File: src/rtl/lector_instruccion_pkg.sv
// lector_pkg: shared types and constants for the instruction fetch reader.
// Revision: 1.0
`default_nettype none

package lector_pkg;

  typedef enum logic [0:0] {
    LEER    = 1'b0,
    ENTREGA = 1'b1
  } estado_t;

  localparam int INC_PC      = 4;
  localparam int BYTES_INSTR = 4;
  localparam int ANCHO_BYTE  = 8;
  localparam int ANCHO_CNT   = $clog2(BYTES_INSTR);

  // Big-endian lanes: the byte read from pc lands in lane 0 (bits 31:24).
  localparam int LANE0_LSB = 24;
  localparam int LANE1_LSB = 16;
  localparam int LANE2_LSB = 8;
  localparam int LANE3_LSB = 0;

  function automatic logic ultimo_byte(input logic [ANCHO_CNT-1:0] cnt);
    return cnt == ANCHO_CNT'(BYTES_INSTR - 1);
  endfunction

endpackage

`default_nettype wire

File: src/rtl/lector_instruccion_if.sv
// lector_instruccion_if: memory-side and decoder-side bus of the fetch reader.
// Revision: 1.0
`default_nettype none

interface lector_instruccion_if #(
  parameter int ANCHO_DIR = 32
) ();

  logic                 mem_rd;
  logic [ANCHO_DIR-1:0] mem_dir;
  logic                 mem_ack;
  logic [7:0]           mem_dato;
  logic                 instr_valid;
  logic                 instr_ready;
  logic [31:0]          instr;
  logic [ANCHO_DIR-1:0] pc_instr;
  logic                 salto_en;
  logic [ANCHO_DIR-1:0] salto_dir;
  logic                 error_alin;

  modport master (
    output mem_rd, mem_dir, instr_valid, instr, pc_instr, error_alin,
    input  mem_ack, mem_dato, instr_ready, salto_en, salto_dir
  );

  modport slave (
    input  mem_rd, mem_dir, instr_valid, instr, pc_instr, error_alin,
    output mem_ack, mem_dato, instr_ready, salto_en, salto_dir
  );

endinterface

`default_nettype wire

File: src/rtl/lector_instruccion_ensamblador.sv
// ensamblador_bytes: 4-byte shift register building the big-endian instruction word.
// Revision: 1.0
`default_nettype none

module ensamblador_bytes
  import lector_pkg::*;
(
  input  wire logic        clk,
  input  wire logic        rst_n,
  input  wire logic        i_captura,
  input  wire logic        i_limpiar,
  input  wire logic [7:0]  i_byte,
  output logic      [31:0] o_palabra
);

  logic [31:0] r_palabra;

  // After four shifts the first captured byte sits in lane 0.
  always_ff @(posedge clk or negedge rst_n) begin
    if (!rst_n) begin
      r_palabra <= '0;
    end else if (i_limpiar) begin
      r_palabra <= '0;
    end else if (i_captura) begin
      r_palabra[LANE0_LSB +: ANCHO_BYTE] <= r_palabra[LANE1_LSB +: ANCHO_BYTE];
      r_palabra[LANE1_LSB +: ANCHO_BYTE] <= r_palabra[LANE2_LSB +: ANCHO_BYTE];
      r_palabra[LANE2_LSB +: ANCHO_BYTE] <= r_palabra[LANE3_LSB +: ANCHO_BYTE];
      r_palabra[LANE3_LSB +: ANCHO_BYTE] <= i_byte;
    end
  end

  assign o_palabra = r_palabra;

endmodule

`default_nettype wire

File: src/rtl/lector_instruccion.sv
// lector_instruccion: byte-wise instruction fetch with valid/ready delivery and branch redirect.
// Optional macro LECTOR_ALIN_CHK_EN: flag misaligned branch targets and force them word-aligned.
`default_nettype none

module lector_instruccion
  import lector_pkg::*;
#(
  parameter int                   ANCHO_DIR  = 32,
  parameter logic [ANCHO_DIR-1:0] PC_INICIAL = '0
) (
  input wire logic              clk,
  input wire logic              rst_n,
  lector_instruccion_if.master  bus
);

  estado_t                r_estado;
  estado_t                w_estado_sig;
  logic [ANCHO_DIR-1:0]   r_pc;
  logic [ANCHO_DIR-1:0]   w_pc_sig;
  logic [ANCHO_CNT-1:0]   r_cnt;
  logic [ANCHO_CNT-1:0]   w_cnt_sig;
  logic                   w_limpiar;
  logic                   w_mem_rd;
  logic                   w_captura;
  logic [ANCHO_DIR-1:0]   w_destino;
  logic [31:0]            w_palabra;

  // Gating with rst_n keeps the request low while reset is held even though the state is LEER.
  assign w_mem_rd  = (r_estado == LEER) && rst_n;
  assign w_captura = w_mem_rd && bus.mem_ack;

`ifdef LECTOR_ALIN_CHK_EN
  logic r_error_alin;

  always_ff @(posedge clk or negedge rst_n) begin
    if (!rst_n) begin
      r_error_alin <= 1'b0;
    end else if (bus.salto_en && (bus.salto_dir[1:0] != 2'b00)) begin
      r_error_alin <= 1'b1;
    end
  end

  assign w_destino      = {bus.salto_dir[ANCHO_DIR-1:2], 2'b00};
  assign bus.error_alin = r_error_alin;
`else
  assign w_destino      = bus.salto_dir;
  assign bus.error_alin = 1'b0;
`endif

  always_ff @(posedge clk or negedge rst_n) begin
    if (!rst_n) begin
      r_estado <= LEER;
      r_pc     <= PC_INICIAL;
      r_cnt    <= '0;
    end else begin
      r_estado <= w_estado_sig;
      r_pc     <= w_pc_sig;
      r_cnt    <= w_cnt_sig;
    end
  end

  // A branch wins over everything; a word handed over in the same cycle is still consumed.
  always_comb begin
    w_estado_sig = r_estado;
    w_pc_sig     = r_pc;
    w_cnt_sig    = r_cnt;
    w_limpiar    = 1'b0;
    if (bus.salto_en) begin
      w_estado_sig = LEER;
      w_pc_sig     = w_destino;
      w_cnt_sig    = '0;
      w_limpiar    = 1'b1;
    end else begin
      case (r_estado)
        LEER: begin
          if (w_captura) begin
            if (ultimo_byte(r_cnt)) begin
              w_cnt_sig    = '0;
              w_estado_sig = ENTREGA;
            end else begin
              w_cnt_sig = r_cnt + 1'b1;
            end
          end
        end
        ENTREGA: begin
          if (bus.instr_ready) begin
            w_pc_sig     = r_pc + ANCHO_DIR'(INC_PC);
            w_estado_sig = LEER;
          end
        end
        default: w_estado_sig = LEER;
      endcase
    end
  end

  ensamblador_bytes u_ensamblador (
    .clk       (clk),
    .rst_n     (rst_n),
    .i_captura (w_captura && !bus.salto_en),
    .i_limpiar (w_limpiar),
    .i_byte    (bus.mem_dato),
    .o_palabra (w_palabra)
  );

  assign bus.mem_rd      = w_mem_rd;
  assign bus.mem_dir     = w_mem_rd ? (r_pc + ANCHO_DIR'(r_cnt)) : '0;
  assign bus.instr_valid = (r_estado == ENTREGA);
  assign bus.instr       = (r_estado == ENTREGA) ? w_palabra : '0;
  assign bus.pc_instr    = (r_estado == ENTREGA) ? r_pc : '0;

endmodule

`default_nettype wire
File: src/flat_wrapper.sv
// flat-port wrapper written by rule: the top's interface ports become plain ports
module lector_instruccion_flat import lector_pkg::*;
#(
  parameter int                   ANCHO_DIR  = 32,
  parameter logic [ANCHO_DIR-1:0] PC_INICIAL = '0
)
  (clk, rst_n, bus_mem_rd, bus_mem_dir, bus_instr_valid, bus_instr, bus_pc_instr, bus_error_alin, bus_mem_ack, bus_mem_dato, bus_instr_ready, bus_salto_en, bus_salto_dir);
  lector_instruccion_if #(.ANCHO_DIR(ANCHO_DIR)) bus_i ();
  input wire logic clk;
  input wire logic rst_n;
  output wire logic [$bits(bus_i.mem_rd)-1:0] bus_mem_rd;
  output wire logic [$bits(bus_i.mem_dir)-1:0] bus_mem_dir;
  output wire logic [$bits(bus_i.instr_valid)-1:0] bus_instr_valid;
  output wire logic [$bits(bus_i.instr)-1:0] bus_instr;
  output wire logic [$bits(bus_i.pc_instr)-1:0] bus_pc_instr;
  output wire logic [$bits(bus_i.error_alin)-1:0] bus_error_alin;
  input wire logic [$bits(bus_i.mem_ack)-1:0] bus_mem_ack;
  input wire logic [$bits(bus_i.mem_dato)-1:0] bus_mem_dato;
  input wire logic [$bits(bus_i.instr_ready)-1:0] bus_instr_ready;
  input wire logic [$bits(bus_i.salto_en)-1:0] bus_salto_en;
  input wire logic [$bits(bus_i.salto_dir)-1:0] bus_salto_dir;
  assign bus_mem_rd = bus_i.mem_rd;
  assign bus_mem_dir = bus_i.mem_dir;
  assign bus_instr_valid = bus_i.instr_valid;
  assign bus_instr = bus_i.instr;
  assign bus_pc_instr = bus_i.pc_instr;
  assign bus_error_alin = bus_i.error_alin;
  assign bus_i.mem_ack = bus_mem_ack;
  assign bus_i.mem_dato = bus_mem_dato;
  assign bus_i.instr_ready = bus_instr_ready;
  assign bus_i.salto_en = bus_salto_en;
  assign bus_i.salto_dir = bus_salto_dir;
  lector_instruccion #(.ANCHO_DIR(ANCHO_DIR), .PC_INICIAL(PC_INICIAL)) u_core (.clk(clk), .rst_n(rst_n), .bus(bus_i));
endmodule
File: config.mk
export PLATFORM = ihp-sg13g2
export DESIGN_NAME = lector_instruccion_flat
export DESIGN_NICKNAME = d
export VERILOG_FILES = /design/src/rtl/lector_instruccion_pkg.sv /design/src/rtl/lector_instruccion_if.sv /design/src/rtl/lector_instruccion_ensamblador.sv /design/src/rtl/lector_instruccion.sv /design/src/flat_wrapper.sv
export SDC_FILE = /design/constraint.sdc
export NUM_CORES = 1
export LEC_CHECK = 0
export ABC_AREA = 1
export BUFFER_PORTS_ARGS = -buffer_cell sg13g2_buf_2
export CAP_MARGIN = 20
export CORE_AREA = 18 18 147 150
export CTS_CLUSTER_SIZE = 7
export DETAILED_ROUTE_END_ITERATION = 7
export DIE_AREA = 0 0 165 168
export GPL_ROUTABILITY_DRIVEN = 0
export PLACE_DENSITY = 0.81
export SYNTH_ARGS = -nofsm -noshare
export SYNTH_HDL_FRONTEND = slang
export SYNTH_HIERARCHICAL = 1
export SYNTH_SLANG_ARGS = --single-unit
File: constraint.sdc
create_clock -name clk -period 1.55 [get_ports clk]
set_input_delay 0.465 -clock clk [delete_from_list [all_inputs] [get_ports clk]]
set_output_delay 0.465 -clock clk [all_outputs]
set_load 0.02 [all_outputs]
File: ihp-sg13g2_excerpts/config.mk
# From ihp-sg13g2/config.mk (excerpt)
# The design's config.mk overrides what is set with ?=.
export DONT_USE_CELLS += \
sg13g2_lgcp_1 \
sg13g2_sighold \
sg13g2_slgcp_1 \
sg13g2_dfrbp_2
export IO_PLACER_V ?= Metal2
export IO_PLACER_H ?= Metal3
export MIN_ROUTING_LAYER    ?= Metal2
export MAX_ROUTING_LAYER    ?= Metal5
File: ihp-sg13g2_excerpts/tech.lef
# From ihp-sg13g2/lef/sg13g2_tech.lef (excerpt)
LAYER Metal2
  TYPE ROUTING ;
  DIRECTION VERTICAL ;
  PITCH 0.48 ;
  WIDTH 0.20 ;
END Metal2
LAYER Metal3
  TYPE ROUTING ;
  DIRECTION HORIZONTAL ;
  PITCH 0.42 ;
  WIDTH 0.20 ;
END Metal3
LAYER Metal4
  TYPE ROUTING ;
  DIRECTION VERTICAL ;
  PITCH 0.48 ;
  WIDTH 0.20 ;
END Metal4
LAYER Metal5
  TYPE ROUTING ;
  DIRECTION HORIZONTAL ;
  PITCH 0.42 ;
  WIDTH 0.20 ;
END Metal5
# From ihp-sg13g2/lef/sg13g2_stdcell.lef (excerpt)
SITE CoreSite
  CLASS CORE ;
  SIZE 0.48 BY 3.78 ;
END CoreSite
File: ihp-sg13g2_excerpts/setRC.tcl
# From ihp-sg13g2/setRC.tcl (excerpt)
# Resistance in kohm and capacitance in pF, per um of wire. Final timing uses extracted values instead.
set_layer_rc -layer Metal2 -resistance 2.53519E-03 -capacitance 1.69121E-04
set_layer_rc -layer Metal3 -resistance 1.54329E-03 -capacitance 1.82832E-04
set_layer_rc -layer Metal4 -resistance 6.31424E-04 -capacitance 1.66454E-04
set_layer_rc -layer Metal5 -resistance 6.84051E-04 -capacitance 8.57431E-05
set_wire_rc -signal -resistance 2.07259E-03 -capacitance 1.73072E-04
set_wire_rc -clock -resistance 2.48603E-03 -capacitance 1.44812E-04
File: ihp-sg13g2_excerpts/cells.lib
/* An excerpt, not the whole library; the values are those that the flow read. It holds, for a
   selection of cell families, the type with the most instances after synthesis of the first run.
   Some cells of the worst setup path after synthesis of the first run are included. Delay tables
   are given for some arcs of that path. Further tables are examples, with their first few index
   points only. Everything else is left out. */
/* ihp-sg13g2/lib/sg13g2_stdcell_typ_1p20V_25C.lib */
library (sg13g2_stdcell_typ_1p20V_25C) {
  delay_model : table_lookup;
  capacitive_load_unit (1,pf);
  leakage_power_unit : "1pW";
  time_unit : "1ns";
  voltage_unit : "1V";
  nom_temperature : 25;
  nom_voltage : 1.2;
  operating_conditions (sg13g2_stdcell_typ_1p20V_25C) {
    process : 1;
    temperature : 25;
    voltage : 1.2;
  }
  power_lut_template (POWER_7x7ds1) {
    variable_1 : input_transition_time;
    variable_2 : total_output_net_capacitance;
  }
  lu_table_template (TIMING_DELAY_7x7ds1) {
    variable_1 : input_net_transition;
    variable_2 : total_output_net_capacitance;
  }
  power_lut_template (passive_POWER_7x1ds1) {
    variable_1 : input_transition_time;
  }
  cell (sg13g2_dfrbpq_1) {
    area : 48.9888;
    cell_leakage_power : 510.516;
    pin (Q) {
      direction : "output";
      function : "IQ";
    }
    pin (CLK) {
      direction : "input";
      capacitance : 0.00276968;
      rise_capacitance : 0.00296935;
      fall_capacitance : 0.00253673;
      internal_power () {
        rise_power (passive_POWER_7x1ds1) {
          index_1 ("0.0186, 0.0966, 0.174");
          values ( \
            "0.0110468, 0.0106605, 0.0106869" \
          );
        }
      }
    }
    pin (D) {
      direction : "input";
      capacitance : 0.00141962;
      rise_capacitance : 0.00140953;
      fall_capacitance : 0.00142972;
    }
    pin (RESET_B) {
      direction : "input";
      capacitance : 0.00508666;
      rise_capacitance : 0.00509659;
      fall_capacitance : 0.00507838;
    }
    ff (IQ,IQN) {
      clear : "RESET_B'";
      clocked_on : "CLK";
      next_state : "D";
    }
  }
  cell (sg13g2_inv_1) {
    area : 5.4432;
    cell_leakage_power : 63.0032;
    pin (Y) {
      direction : "output";
      function : "!(A)";
      timing () {
        related_pin : "A";
        timing_sense : negative_unate;
        timing_type : combinational;
        cell_fall (TIMING_DELAY_7x7ds1) {
          index_1 ("0.0186, 0.0966, 0.174, 0.3294, 0.6408, 1.263, 2.5074");
          index_2 ("0.001, 0.0234, 0.039, 0.0648, 0.108, 0.18, 0.3");
          values ( \
            "0.0198838, 0.0721482, 0.106608, 0.163526, 0.258838, 0.417664, 0.68239", \
            "0.0396842, 0.11785, 0.155482, 0.21366, 0.309006, 0.467732, 0.732414", \
            "0.0504068, 0.151895, 0.196172, 0.259858, 0.357974, 0.517016, 0.781368", \
            "0.0639681, 0.20284, 0.259958, 0.33725, 0.447722, 0.613551, 0.87889", \
            "0.0825663, 0.278092, 0.355484, 0.457674, 0.59548, 0.788178, 1.07181", \
            "0.10692, 0.382434, 0.493138, 0.633677, 0.820791, 1.06594, 1.40599", \
            "0.138582, 0.518518, 0.678865, 0.883179, 1.1421, 1.4823, 1.92415" \
          );
        }
      }
    }
    pin (A) {
      direction : "input";
      capacitance : 0.00286745;
      rise_capacitance : 0.0029192;
      fall_capacitance : 0.00281571;
    }
  }
  cell (sg13g2_nand2_1) {
    area : 7.2576;
    cell_leakage_power : 81.2456;
    pin (Y) {
      direction : "output";
      function : "!(A*B)";
      internal_power () {
        related_pin : "B";
        rise_power (POWER_7x7ds1) {
          index_1 ("0.0186, 0.0966, 0.174");
          index_2 ("0.001, 0.0234");
          values ( \
            "0.00191815, 0.00206323", \
            "0.00176814, 0.00192937", \
            "0.00188254, 0.00186873" \
          );
        }
      }
    }
    pin (A) {
      direction : "input";
      capacitance : 0.00288593;
      rise_capacitance : 0.00292764;
      fall_capacitance : 0.00284422;
    }
    pin (B) {
      direction : "input";
      capacitance : 0.00297812;
      rise_capacitance : 0.00309603;
      fall_capacitance : 0.0028602;
    }
  }
  cell (sg13g2_nor3_1) {
    area : 9.072;
    pin (Y) {
      direction : "output";
      function : "!(A+B+C)";
      timing () {
        related_pin : "A";
        timing_sense : negative_unate;
        timing_type : combinational;
        cell_rise (TIMING_DELAY_7x7ds1) {
          index_1 ("0.0186, 0.0966, 0.174, 0.3294, 0.6408, 1.263, 2.5074");
          index_2 ("0.001, 0.0234, 0.039, 0.0648, 0.108, 0.18, 0.3");
          values ( \
            "0.0767666, 0.275602, 0.412142, 0.637529, 1.01487, 1.64369, 2.69153", \
            "0.10234, 0.302984, 0.439952, 0.666129, 1.04405, 1.67329, 2.72087", \
            "0.117871, 0.324683, 0.461865, 0.68812, 1.06613, 1.6956, 2.74491", \
            "0.138629, 0.36402, 0.503558, 0.730314, 1.10864, 1.73853, 2.78774", \
            "0.162883, 0.429912, 0.579687, 0.813857, 1.19485, 1.82446, 2.87327", \
            "0.189889, 0.530382, 0.701577, 0.958264, 1.3575, 1.99605, 3.04455", \
            "0.23146, 0.67351, 0.885641, 1.18532, 1.63072, 2.31122, 3.38852" \
          );
        }
      }
    }
    pin (A) {
      direction : "input";
      capacitance : 0.00301098;
      rise_capacitance : 0.00297013;
      fall_capacitance : 0.00305182;
    }
    pin (B) {
      direction : "input";
      capacitance : 0.00302226;
      rise_capacitance : 0.00301265;
      fall_capacitance : 0.00303188;
    }
    pin (C) {
      direction : "input";
      capacitance : 0.00289876;
      rise_capacitance : 0.00297618;
      fall_capacitance : 0.00282134;
    }
  }
}
# [After elaboration in Yosys (flattened, before gate mapping)]
# Index checks and enable logic that the tools add are counted.
[word_totals] regBits=67 in_bits=45 out_inout_bits=99 word_cells=38
[classes] add_sub_neg=3 n_eq_ne=2 n_mux=18 bitwise_logic=1 n_reduce_logical=10
[ops] operator="32-bit 2-to-1 mux" count=8
[ops] operator="32-bit by 2-bit adder with 32-bit output" count=1
[ops] operator="32-bit by 3-bit adder with 32-bit output (second input constant)" count=1
[ops] operator="2-bit 2-to-1 mux" count=4
[ops] operator="2-bit nonzero test" count=4
[ops] operator="1-bit 2-to-1 mux" count=5
[ops] operator="2-bit AND reduction" count=2
[ops] operator="1-bit logical AND" count=3
[ops] operator="2-bit by 1-bit adder with 2-bit output (second input constant)" count=1
[ops] operator="2-bit equality test (second input constant)" count=1
[ops] operator="2-bit inequality test (second input constant)" count=1
[ops] operator="1-bit one-hot mux with 2 select lines" count=1
[ops] operator="1-bit logical NOT" count=1
[ops] operator="1-bit inverter" count=1

# [Depth between registers and ports, before layout]
# Gate-level depths: netlist of the first run.
[logic_depth] depth_word=6 depth_mapped=10 mapped_depth_nobuf=10

# [Hierarchy]
# The synthesis of the first run kept the hierarchy.
[by_module_without_submodules] mod="lector_instruccion" n_inst=1 cells_each=597 area_each_um2=6203.1 seq_area_each_um2=1714.6
[by_module_without_submodules] mod="ensamblador_bytes" n_inst=1 cells_each=140 area_each_um2=2698.0 seq_area_each_um2=1567.6

# [Worst setup path after synthesis of the first run]
# No wires, ideal clock.
[synth_path] path_kind="input to output" from="in rst_n" to="out bus_mem_dir[12]" arrival_time_ns=1.221 t_required_ns=1.085 slack_ns=-0.136 stages=5 n_path_buf=2 cell_sequence="nor2b_1 -> inv_1 -> buf_2 -> buf_1 -> nor3_1"
[synth_between] elab_chain_cells=2
[synth_rtl] element="start, declared" line_no="flat_wrapper.sv:10" text="input wire logic rst_n;"
[synth_rtl] element="1-bit logical AND" line_no="lector_instruccion.sv:29" text="assign w_mem_rd = (r_estado == LEER) && rst_n;"
[synth_rtl] element="32-bit 2-to-1 mux" line_no="lector_instruccion.sv:106" text="assign bus.mem_dir = w_mem_rd ? (r_pc + ANCHO_DIR'(r_cnt)) : '0;"
[synth_rtl] element="end, declared" line_no="flat_wrapper.sv:12" text="output wire logic [$bits(bus_i.mem_dir)-1:0] bus_mem_dir;"
# No other way between the ends.

# [Worst setup path in the final report of the first run]
[layout_path] from="reg u_core.r_pc[2]" to="out bus_mem_dir[28]"
[layout_between] elab_chain_cells=2
[layout_rtl] element="start, declared" line_no="lector_instruccion.sv:18" text="logic [ANCHO_DIR-1:0] r_pc;"
[layout_rtl] element="start signal, assigned" line_no="lector_instruccion.sv:57" text="r_pc <= w_pc_sig;"
[layout_rtl] element="32-bit by 2-bit adder with 32-bit output" line_no="lector_instruccion.sv:106"
[layout_rtl] element="32-bit 2-to-1 mux" line_no="lector_instruccion.sv:106"
# No other way between the ends.

# [The excerpt's cells in the synthesized netlist of the first run]
[synth_cells_by_type] cell="nand2_1" count=146 area_um2=1059.6
[synth_cells_by_type] cell="inv_1" count=111 area_um2=604.2
[synth_cells_by_type] cell="dfrbpq_1" count=67 area_um2=3282.2
[synth_cells_by_type] cell="nor3_1" count=31 area_um2=281.2
[synth_cells_by_type] cell="types not in the excerpt (26)" count=382 area_um2=3673.8
[synth_cells_by_type] cell="all cells" count=737 area_um2=8901.1

# [Slew, load and delay along the worst setup path after synthesis of the first run]
# No wires, ideal clock.
[synth_path_start] path_kind="input to output" input_arrival_ns=0.4650
[synth_path_arcs] cell="nor2b_1" arc="B_N to Y" edges="rise to rise" input_slew_ns=0.0000 fanout=4 load_cap_pF=0.0118 cell_delay_ns=0.1272 out_arrival_ns=0.5922
[synth_path_arcs] cell="inv_1" arc="A to Y" edges="rise to fall" input_slew_ns=0.1184 fanout=5 load_cap_pF=0.0142 cell_delay_ns=0.0925 out_arrival_ns=0.6848
[synth_path_arcs] cell="buf_2" arc="A to X" edges="fall to fall" input_slew_ns=0.0672 fanout=10 load_cap_pF=0.0295 cell_delay_ns=0.1224 out_arrival_ns=0.8071
[synth_path_arcs] cell="buf_1" arc="A to X" edges="fall to fall" input_slew_ns=0.0578 fanout=10 load_cap_pF=0.0303 cell_delay_ns=0.1405 out_arrival_ns=0.9476
[synth_path_arcs] cell="nor3_1" arc="A to Y" edges="fall to rise" input_slew_ns=0.1005 fanout=1 load_cap_pF=0.0200 cell_delay_ns=0.2736 out_arrival_ns=1.2212
[synth_path_end] arrival_time_ns=1.2212 t_required_ns=1.0850 slack_ns=-0.1362

==> qor.csv, run 1 <==
metric;value;unit
status;complete, but fails checks;
violations;max-fanout violations, negative setup slack;
hpwl;19500;um
wl_metal4;3990;um
path_class;flop to output port;
cts_tree;done;
crit_path_end_kind;output port;
antenna_found_initial;0;
start_kind;flop;
final-hold-violation-count;0;
syn_nets;782;
die_w;165;um
fillers;614;
cts_htree_levels;4;
max_freq;468;MHz
p_switching;1.28;mW
core_area;16500;sq um
clkSinkCount;67;
seqPwrFrac;50.5;%
grt_overflow_total;0;
worst_slew_pin_slew;0.322;ns
ys_seq_elements;67;
via_per_inst;6.12;
dr_wl_metal3;11400;um
root_buffer;buf_4;
rows;34;
nets;1131;
dpl.cell_count;1003;
die_h;168;um
drv_fanout;1;
synth_ff_type;dfrbpq_1;
r2r_setup_slack;-0.45;ns
port_buffers;142;
power.density;380;nW/um^2
skew;0.00802;ns
start_util;53.8;%
power_frac_clock;27.0;%
finalNonFillerCells;1097;
rsz0062_at_grt;true;
grt_util_metal2;33.4;%
grtUsageTotal;13.0;%
drv_cap;0;
busiest_layer;Metal2;
antennaDiodeCount;0;
setup_viol;32;
setup_ws;-0.587;ns
cp.arrival;1.67;ns
wl_per_cell;27.1;um
dieArea;27700;sq um
synth.cell_area;8900;sq um
dp_slack;-0.100;ns
use_metal3;18.5;%
dr_total_vias;6713;
crit_path_max_fanout;3;
path_clk_slew;0.03;ns
ioPinCount;144;
leakage;341;nW
ys_seq_area_share;36.9;%
r2r_end;u_core/r_pc[20];
r2r_cells;20;
metal2Wirelength;14400;um
synth_area_per_cell;12.1;sq um
use_metal4;1.85;%
min_path_cells;2;
comb_power_share;22.5;%
final_cell_mix;buf_2, buf_1, nand2_1, inv_1, nand2_2;
firstDrtPassIters;4;
cp.required;1.08;ns
hold_start;u_core/u_ensamblador/o_palabra[27];
drt_iter0_markers;548;
slew_violations;0;
clk_path_buf_depth;2;
grt_pass1_vias;6098;
r2r_start;u_core/r_pc[2];
hp-class;flop to flop;
grt_pass1_wl;41200;um
syn_inst;737;
intPower;3.76;mW
clkLatencyLatePin;0.34;ns
antenna_left;0;
final_common_cell;buf_2;
cts-buffers-inserted;17;
postCtsHoldBufs;0;
drcViolationCount;0;
yosysWarnings;5;
num_tap_cells;0;
peakVddDrop;6230;uV
post-route-period-util;138;%
syn_to_final_growth;49.0;%
wl;29700;um
grt_max_degree;17;
drive_gt1_share;39.6;%
synth_cell_types;30;
p_sw_share;25.4;%
multiInputGateArea;4900;sq um
finalCriticalPeriod;2.14;ns
regArea;3300;sq um
slew_headroom;87.2;%
hold-path-endpoint;u_core/u_ensamblador/o_palabra[27];
[sequential cells by signal (all words and copies together), names as in the netlist]
| name | cells |
|---|---|
| u_core/u_ensamblador/o_palabra | 32 |
| u_core/r_cnt | 2 |
| u_core/bus.instr_valid | 1 |
| u_core/r_pc | 32 |
[worst max-delay path: stages (launching register included)]
cell and delay (ns):
dfrbpq_2 0.20, nand2_2 0.07, nor2_2 0.09, buf_2 0.11, buf_8 0.08, nand2b_1 0.07
nor2_2 0.10, nand3_1 0.19, nor3_2 0.15, xnor2_1 0.11, nor2_1 0.05, buf_2 0.10
[power groups by stage]
| stage | logic, mW | clock network [mW] | registers (mW) |
|---|---|---|---|
| 6_report | 1.13 | 1.36 | 2.55 |
| 5_1_grt | 1.21 | 1.44 | 2.55 |
| 4_1_cts | 1.01 | 1.35 | 2.53 |
| 3_5_place_dp | 0.866 | 0 | 2.54 |
| 3_3_place_gp | 0.845 | 0 | 2.54 |
| 2_1_floorplan | 0.476 | 0 | 2.54 |
[worst max-delay path by stage]
stage | from | endpoint | slack [ns] | cells past startpoint
after floorplan | u_core/r_pc[2] | bus_mem_dir[19] | 0.006 | 10
after global placement | u_core/r_pc[12] | bus_mem_dir[22] | -0.06 | 9
after detailed placement | u_core/r_pc[9] | bus_mem_dir[24] | -0.10 | 9
after CTS | u_core/r_pc[3] | bus_mem_dir[30] | -0.41 | 8
after global routing | u_core/r_pc[6] | bus_mem_dir[19] | -0.67 | 12
final | u_core/r_pc[2] | bus_mem_dir[28] | -0.59 | 11
[cells in the mapped netlist (3+ instances only)]
cell      count  area (sq um)
a21oi_1      49           445
a22oi_1       9          97.6
and2_1        3          27.2
buf_1        29           210
buf_2        13           118
buf_8         5           118
dfrbpq_1     67          3280
inv_1       111           604
nand2_1     146          1060
nand2_2      67           729
nand2b_1     13           118
nand3_1      55           499
nand4_1       8          87.1
nor2_1       55           399
nor2_2       10           109
nor2b_1       4          36.3
nor3_1       31           281
nor3_2        3          49.0
o21ai_1      35           318
xnor2_1       9           131
[stage by stage]
step | setup TNS [ns] | cell area [sq um] | utilization [%] | total power, mW | hold WS [ns]
after CTS | -10.33 | 12500 | 75.6 | 4.88 | 0.286
after floorplan | 0 | 8990 | - | 3.02 | 0.266
after detailed placement | -2.38 | 11400 | 68.7 | 3.41 | 0.284
final | -13.25 | 13300 | 80.2 | 5.04 | 0.293
after global placement | -1.49 | 11400 | 68.7 | 3.38 | 0.278
after global routing | -16.60 | 13300 | 80.2 | 5.20 | 0.281
[logic make-up after synthesis]
| group | Yosys count | share of synthesized area (%) |
|---|---|---|
| other cells | 1 | 0.0815 |
| flops | 67 | 36.9 |
| simple gates | 401 | 39.0 |
| compound gates | 97 | 10.3 |
| mux | 1 | 0.204 |
| buf+inv | 161 | 12.1 |
| xor+xnor | 9 | 1.47 |
[layer usage]
metal   vias up  part of all wire (%)
Metal5        -                  0.10
Metal4       10                    13
Metal3      595                    38
Metal2     3039                    48
Metal1     3069                     -
[cell type report]
class	count	area share [%]
Clock buffer	17	2.96
Tie cell	1	0.0547
Multi-Input combinational cell	508	36.9
Inverter	114	5.02
Clock inverter	13	0.534
Timing Repair Buffer	377	29.6
Sequential cell	67	24.9
[what timing repair did]
item                                   in CTS  in global routing
setup buffers                              49                 32
endpoints found under the hold margin       0                  0
setup endpoints to repair                  76                 81
pin swaps                                  32                 42
resized for setup                          71                111
No activity file was read; power rests on OpenSTA's default activity.
==> run 2, diff against run 1 <==
Settings changed: CORE_AREA 18 18 147 150 to 18 18 146 149, CTS_BUF_LIST set to sg13g2_buf_8, DIE_AREA 0 0 165 168 to 0 0 164 167, PLACE_DENSITY 0.81 to 0.82, SKIP_LAST_GASP set to 1.
==> run 2 against run 1 <==
Net effect:
- the run still ends with max-fanout violations, negative setup slack unresolved
- flip-flop and latch count is the same
- worst hold slack lost 0.0060 ns
- non-clock buffer count grew 1
- largest power group unchanged
==> qor.csv, run 2 (synthesized netlist as in run 1, its figures left out) <==
metric;value;unit
status;complete, but fails checks;
violations;max-fanout violations, negative setup slack;
max_freq;483;MHz
p_switching;1.27;mW
comb_power_share;21.3;%
clk_path_buf_depth;2;
intPower;3.71;mW
path_clk_slew;0.03;ns
firstDrtPassIters;4;
grtUsageTotal;14.3;%
clkSinkCount;67;
worst_slew_pin_slew;0.280;ns
power.density;392;nW/um^2
final_core_util;77.4;%
root_buffer;buf_8;
antenna_found_initial;0;
final_cell_area;12700;sq um
grt_pass1_vias;6433;
r2r_cells;16;
min_path_cells;2;
drv_cap;0;
p_sw_share;25.5;%
slew_headroom;88.8;%
ioPinCount;144;
dpl.cell_count;1005;
finalNonFillerCells;1098;
via_per_inst;6.09;
drv_fanout;1;
nets;1132;
endpoint;bus_mem_dir[20];
rows;34;
seqPwrFrac;51.0;%
fillers;654;
crit_path_max_fanout;4;
dr_total_vias;6691;
final-hold-violation-count;0;
syn_to_final_growth;42.7;%
multiInputGateArea;4890;sq um
r2r_end;u_core/r_pc[28];
dp_slack;-0.169;ns
finalCriticalPeriod;2.07;ns
setup_viol;35;
clkLatencyLatePin;0.23;ns
grt_max_degree;17;
power_frac_clock;27.7;%
cts_tree;done;
peakVddDrop;7130;uV
cp.required;1.08;ns
drive_gt1_share;35.6;%
placed_area;11200;sq um
hpwl;19500;um
antennaDiodeCount;0;
start_kind;flop;
r2r_start;u_core/r_pc[6];
start_util;54.2;%
critical_path.startpoint;u_core/r_pc[6];
dieArea;27400;sq um
path_class;flop to output port;
drcViolationCount;0;
hold_start;u_core/u_ensamblador/o_palabra[24];
die_h;167;um
hold_ws;0.287;ns
grt_overflow_total;0;
slew_violations;0;
regArea;3300;sq um
cts_htree_levels;4;
wl_per_cell;26.8;um
setup_ws;-0.520;ns
hp-class;flop to flop;
rsz0062_at_grt;true;
cts-buffers-inserted;17;
crit_path_end_kind;output port;
num_tap_cells;0;
grt_pass1_wl;44400;um
final_cell_mix;buf_2, buf_1, nand2_1, inv_1, nand2_2;
core_area;16400;sq um
cp.arrival;1.61;ns
post-route-period-util;134;%
port_buffers;142;
skew;0.00399;ns
die_w;164;um
antenna_left;0;
final_common_cell;buf_2;
drt_iter0_markers;561;
wl;29400;um
r2r_setup_slack;-0.18;ns
leakage;343;nW
[run 2: changes by cell type in the layout (fill, tap and decap cells not counted), moves of 3 or more]
cell / previous run / this run
a21oi_1: 41 / 37
a21oi_2: 8 / 12
buf_1: 151 / 171
buf_16: 4 / 1
buf_2: 171 / 182
buf_8: 55 / 29
dfrbpq_1: 55 / 59
dfrbpq_2: 12 / 8
inv_1: 104 / 121
inv_2: 22 / 3
nand2_1: 127 / 132
nand2_2: 86 / 81
[run 2: layout make-up]
type,instances,share of cell area (%)
tie cells,1,0.0571
inverters,114,5.06
clock inverters,13,0.557
flip-flops and latches,67,25.9
repair buffers,378,26.7
clock buffers,17,3.16
multi-input cells,508,38.5
[run 2: layer usage]
metal	vias up	global-route usage (%)	wire [um]
Metal1	3060	-	-
Metal3	588	17.9	10900
Metal2	3032	38.3	14300
Metal4	11	3.41	4150
Metal5	-	0	57
[run 2: worst min-delay path by stage]
stage	endpoint	slack, ns
6_report	u_core/u_ensamblador/o_palabra[24]	0.29
5_1_grt	u_core/u_ensamblador/o_palabra[24]	0.30
4_1_cts	u_core/u_ensamblador/o_palabra[24]	0.29
3_5_place_dp	u_core/u_ensamblador/o_palabra[24]	0.28
3_3_place_gp	u_core/u_ensamblador/o_palabra[31]	0.28
2_1_floorplan	u_core/u_ensamblador/o_palabra[29]	0.27
[run 2: power by group through the flow]
stage | registers (mW) | logic (mW) | clock network (mW)
final | 2.54 | 1.06 | 1.38
after floorplan | 2.54 | 0.476 | 0
after CTS | 2.53 | 0.955 | 1.36
after global placement | 2.54 | 0.821 | 0
after global routing | 2.55 | 1.14 | 1.45
after detailed placement | 2.54 | 0.847 | 0
[run 2: timing repair]
action,4_1_cts,5_1_grt
pin swaps,18,39
hold buffers,0,0
cloned,0,0
resized for setup,67,67
endpoints found under the setup margin,68,78
endpoints found under the hold margin,0,0
setup buffers,104,40
[run 2: worst max-delay path: stages, from the launching register on]
cell      delay, ns
dfrbpq_1       0.21
nand2_2        0.09
nor2_2         0.13
buf_1          0.10
buf_1          0.07
buf_1          0.08
nand3_1        0.10
buf_2          0.12
buf_1          0.08
o21ai_1        0.14
and3_1         0.16
buf_2          0.11
[run 2: through the flow]
step	setup TNS, ns	total power [mW]
after floorplan	0	3.02
after global placement	-3.59	3.36
after detailed placement	-6.64	3.39
after CTS	-9.11	4.84
after global routing	-16.14	5.13
final	-12.11	4.98
==> run 3, diff against run 2 <==
Settings changed: PLACE_DENSITY 0.82 to 0.89.
==> run 3 against run 2 <==
Net effect:
- the flow still finishes with violations (max-fanout violations, negative setup slack)
- combinational power increased by 11%
- cell count increased by 1.2%
- clock skew increased by 0.0089 ns
- critical endpoint is now bus_mem_dir[19]
- non-clock buffer count increased by 13
- clock power about the same
- largest power group unchanged
- maximum frequency decreased by 2.7%
- worst hold slack improved by 0.00091 ns
==> qor.csv, run 3 (synthesized netlist as in run 1, its figures left out) <==
metric;value;unit
placed_area;11400;sq um
hpwl;19400;um
antennaDiodeCount;0;
grt_max_degree;17;
crit_path_max_fanout;4;
root_buffer;buf_8;
drv_cap;0;
antenna_left;0;
die_w;164;um
worst_slew_pin_slew;0.291;ns
path_class;flop to output port;
drive_gt1_share;36.0;%
path_buf_inv;5;
start_util;54.2;%
start_kind;flop;
path_clk_slew;0.04;ns
setup_viol;39;
path_cells;inv_1, nor2_2, nand2_2, nor2_2, inv_2, nor2_2, buf_2, inv_4, o21ai_1, nand2_1, a21oi_1, buf_2;
port_buffers;142;
finalNonFillerCells;1111;
setup_ws;-0.577;ns
final_cell_area;13000;sq um
hold_ws;0.288;ns
num_tap_cells;0;
max_stage_delay;0.19;ns
dieArea;27400;sq um
slew_headroom;88.4;%
cp_top_family;simple AND/OR/NAND/NOR gates;
die_h;167;um
final_common_cell;buf_2;
leakage;339;nW
cts-buffers-inserted;17;
final_core_util;79.3;%
rows;34;
clkSinkCount;67;
wl_per_cell;29.4;um
cts_htree_levels;4;
violations;max-fanout violations, negative setup slack;
grt_pass1_vias;6596;
fin_setup_tns;-11.97;ns
crit_top_cell;nor2_2;
cts_tree;done;
skew;0.0128;ns
ioPinCount;144;
cp.arrival;1.66;ns
status;complete, but fails checks;
firstDrtPassIters;5;
slowest_stage;dfrbpq_1;
power.density;394;nW/um^2
nets;1145;
antenna_found_initial;0;
dpl.cell_count;1011;
final-hold-violation-count;0;
post-route-period-util;137;%
rsz0062_at_grt;true;
drcViolationCount;0;
final_cell_mix;buf_2, buf_1, nand2_1, inv_1, nand2_2;
crit_path_end_kind;output port;
core_area;16400;sq um
clk_path_buf_depth;2;
grt_overflow_total;0;
dr_total_vias;7100;
max_freq;470;MHz
finalCriticalPeriod;2.13;ns
hp-class;flop to flop;
grt_pass1_wl;46600;um
via_per_inst;6.39;
cp.required;1.08;ns
peakVddDrop;9150;uV
syn_to_final_growth;46.3;%
wl;32700;um
postCtsHoldBufs;0;
drt_iter0_markers;798;
drv_fanout;1;
clkLatencyLatePin;0.24;ns
slew_violations;0;
grtUsageTotal;15.0;%
==> run 3: changes by cell type in the layout (fill, tap and decap cells not counted), moves of 2 or more <==
cell / before / now
buf_2: 182 / 179
inv_1: 121 / 119
nor2_1: 34 / 32
buf_8: 29 / 42
buf_4: 12 / 9
a21oi_1: 37 / 41
inv_2: 3 / 5
a21oi_2: 12 / 8
buf_1: 171 / 176
nor2_2: 31 / 33
==> run 3: final timing paths <==
path / start / to / slack (ns) / depth (start not counted)
max: u_core/r_pc[4] / bus_mem_dir[19] / -0.58 / 12
min: u_core/u_ensamblador/o_palabra[28] / u_core/u_ensamblador/o_palabra[28] / 0.29 / 2
max reg2reg: u_core/r_pc[4] / u_core/r_pc[17] / -0.15 / 14
min reg2reg: u_core/u_ensamblador/o_palabra[28] / u_core/u_ensamblador/o_palabra[28] / 0.29 / 2
max in group asynchronous: rst_n / u_core/r_cnt[0] / 0.14 / 5
min in group asynchronous: rst_n / u_core/u_ensamblador/o_palabra[2] / 0.55 / 2
==> run 3: repair_timing <==
item,4_1_cts,5_1_grt
setup buffers,82,50
endpoints found under the setup margin,73,90
resized for setup,73,66
hold endpoints to repair,0,0
pin swaps,32,44
==> run 3: layout make-up <==
type	count	area, sq um
tie	1	7.26
timing repair buffer	391	3710
multi-input combinational	508	4880
inverter	114	653
fill	606	3390
clock buffer	17	401
sequential	67	3300
clock inverter	13	70.8
==> run 3: report_power, final <==
group          internal [mW]  total [mW]  switching (mW)
logic                  0.490        1.18           0.695
registers               2.47        2.55          0.0714
clock network          0.823        1.40           0.574
==> run 3: tightest hold or removal path: cells and delay by family (launching register included) <==
kind | cells | cell delay, ns
flops | 1 | 0.18
simple gates | 2 | 0.07
==> run 3: stage by stage <==
stage          setup slack, ns  power [mW]
2_1_floorplan          0.00637        3.02
3_3_place_gp           -0.0948        3.39
3_5_place_dp            -0.141        3.42
4_1_cts                 -0.306        4.88
5_1_grt                 -0.685        5.27
6_report                -0.577        5.13
==> run 3: metal layers <==
layer	wire, um	GRT usage [%]	share of wire [%]	up-vias
Metal1	-	-	-	3103
Metal2	14700	38.0	45	3199
Metal3	12400	20.8	38	761
Metal4	5280	3.29	16	37
Metal5	252	0	0.77	-
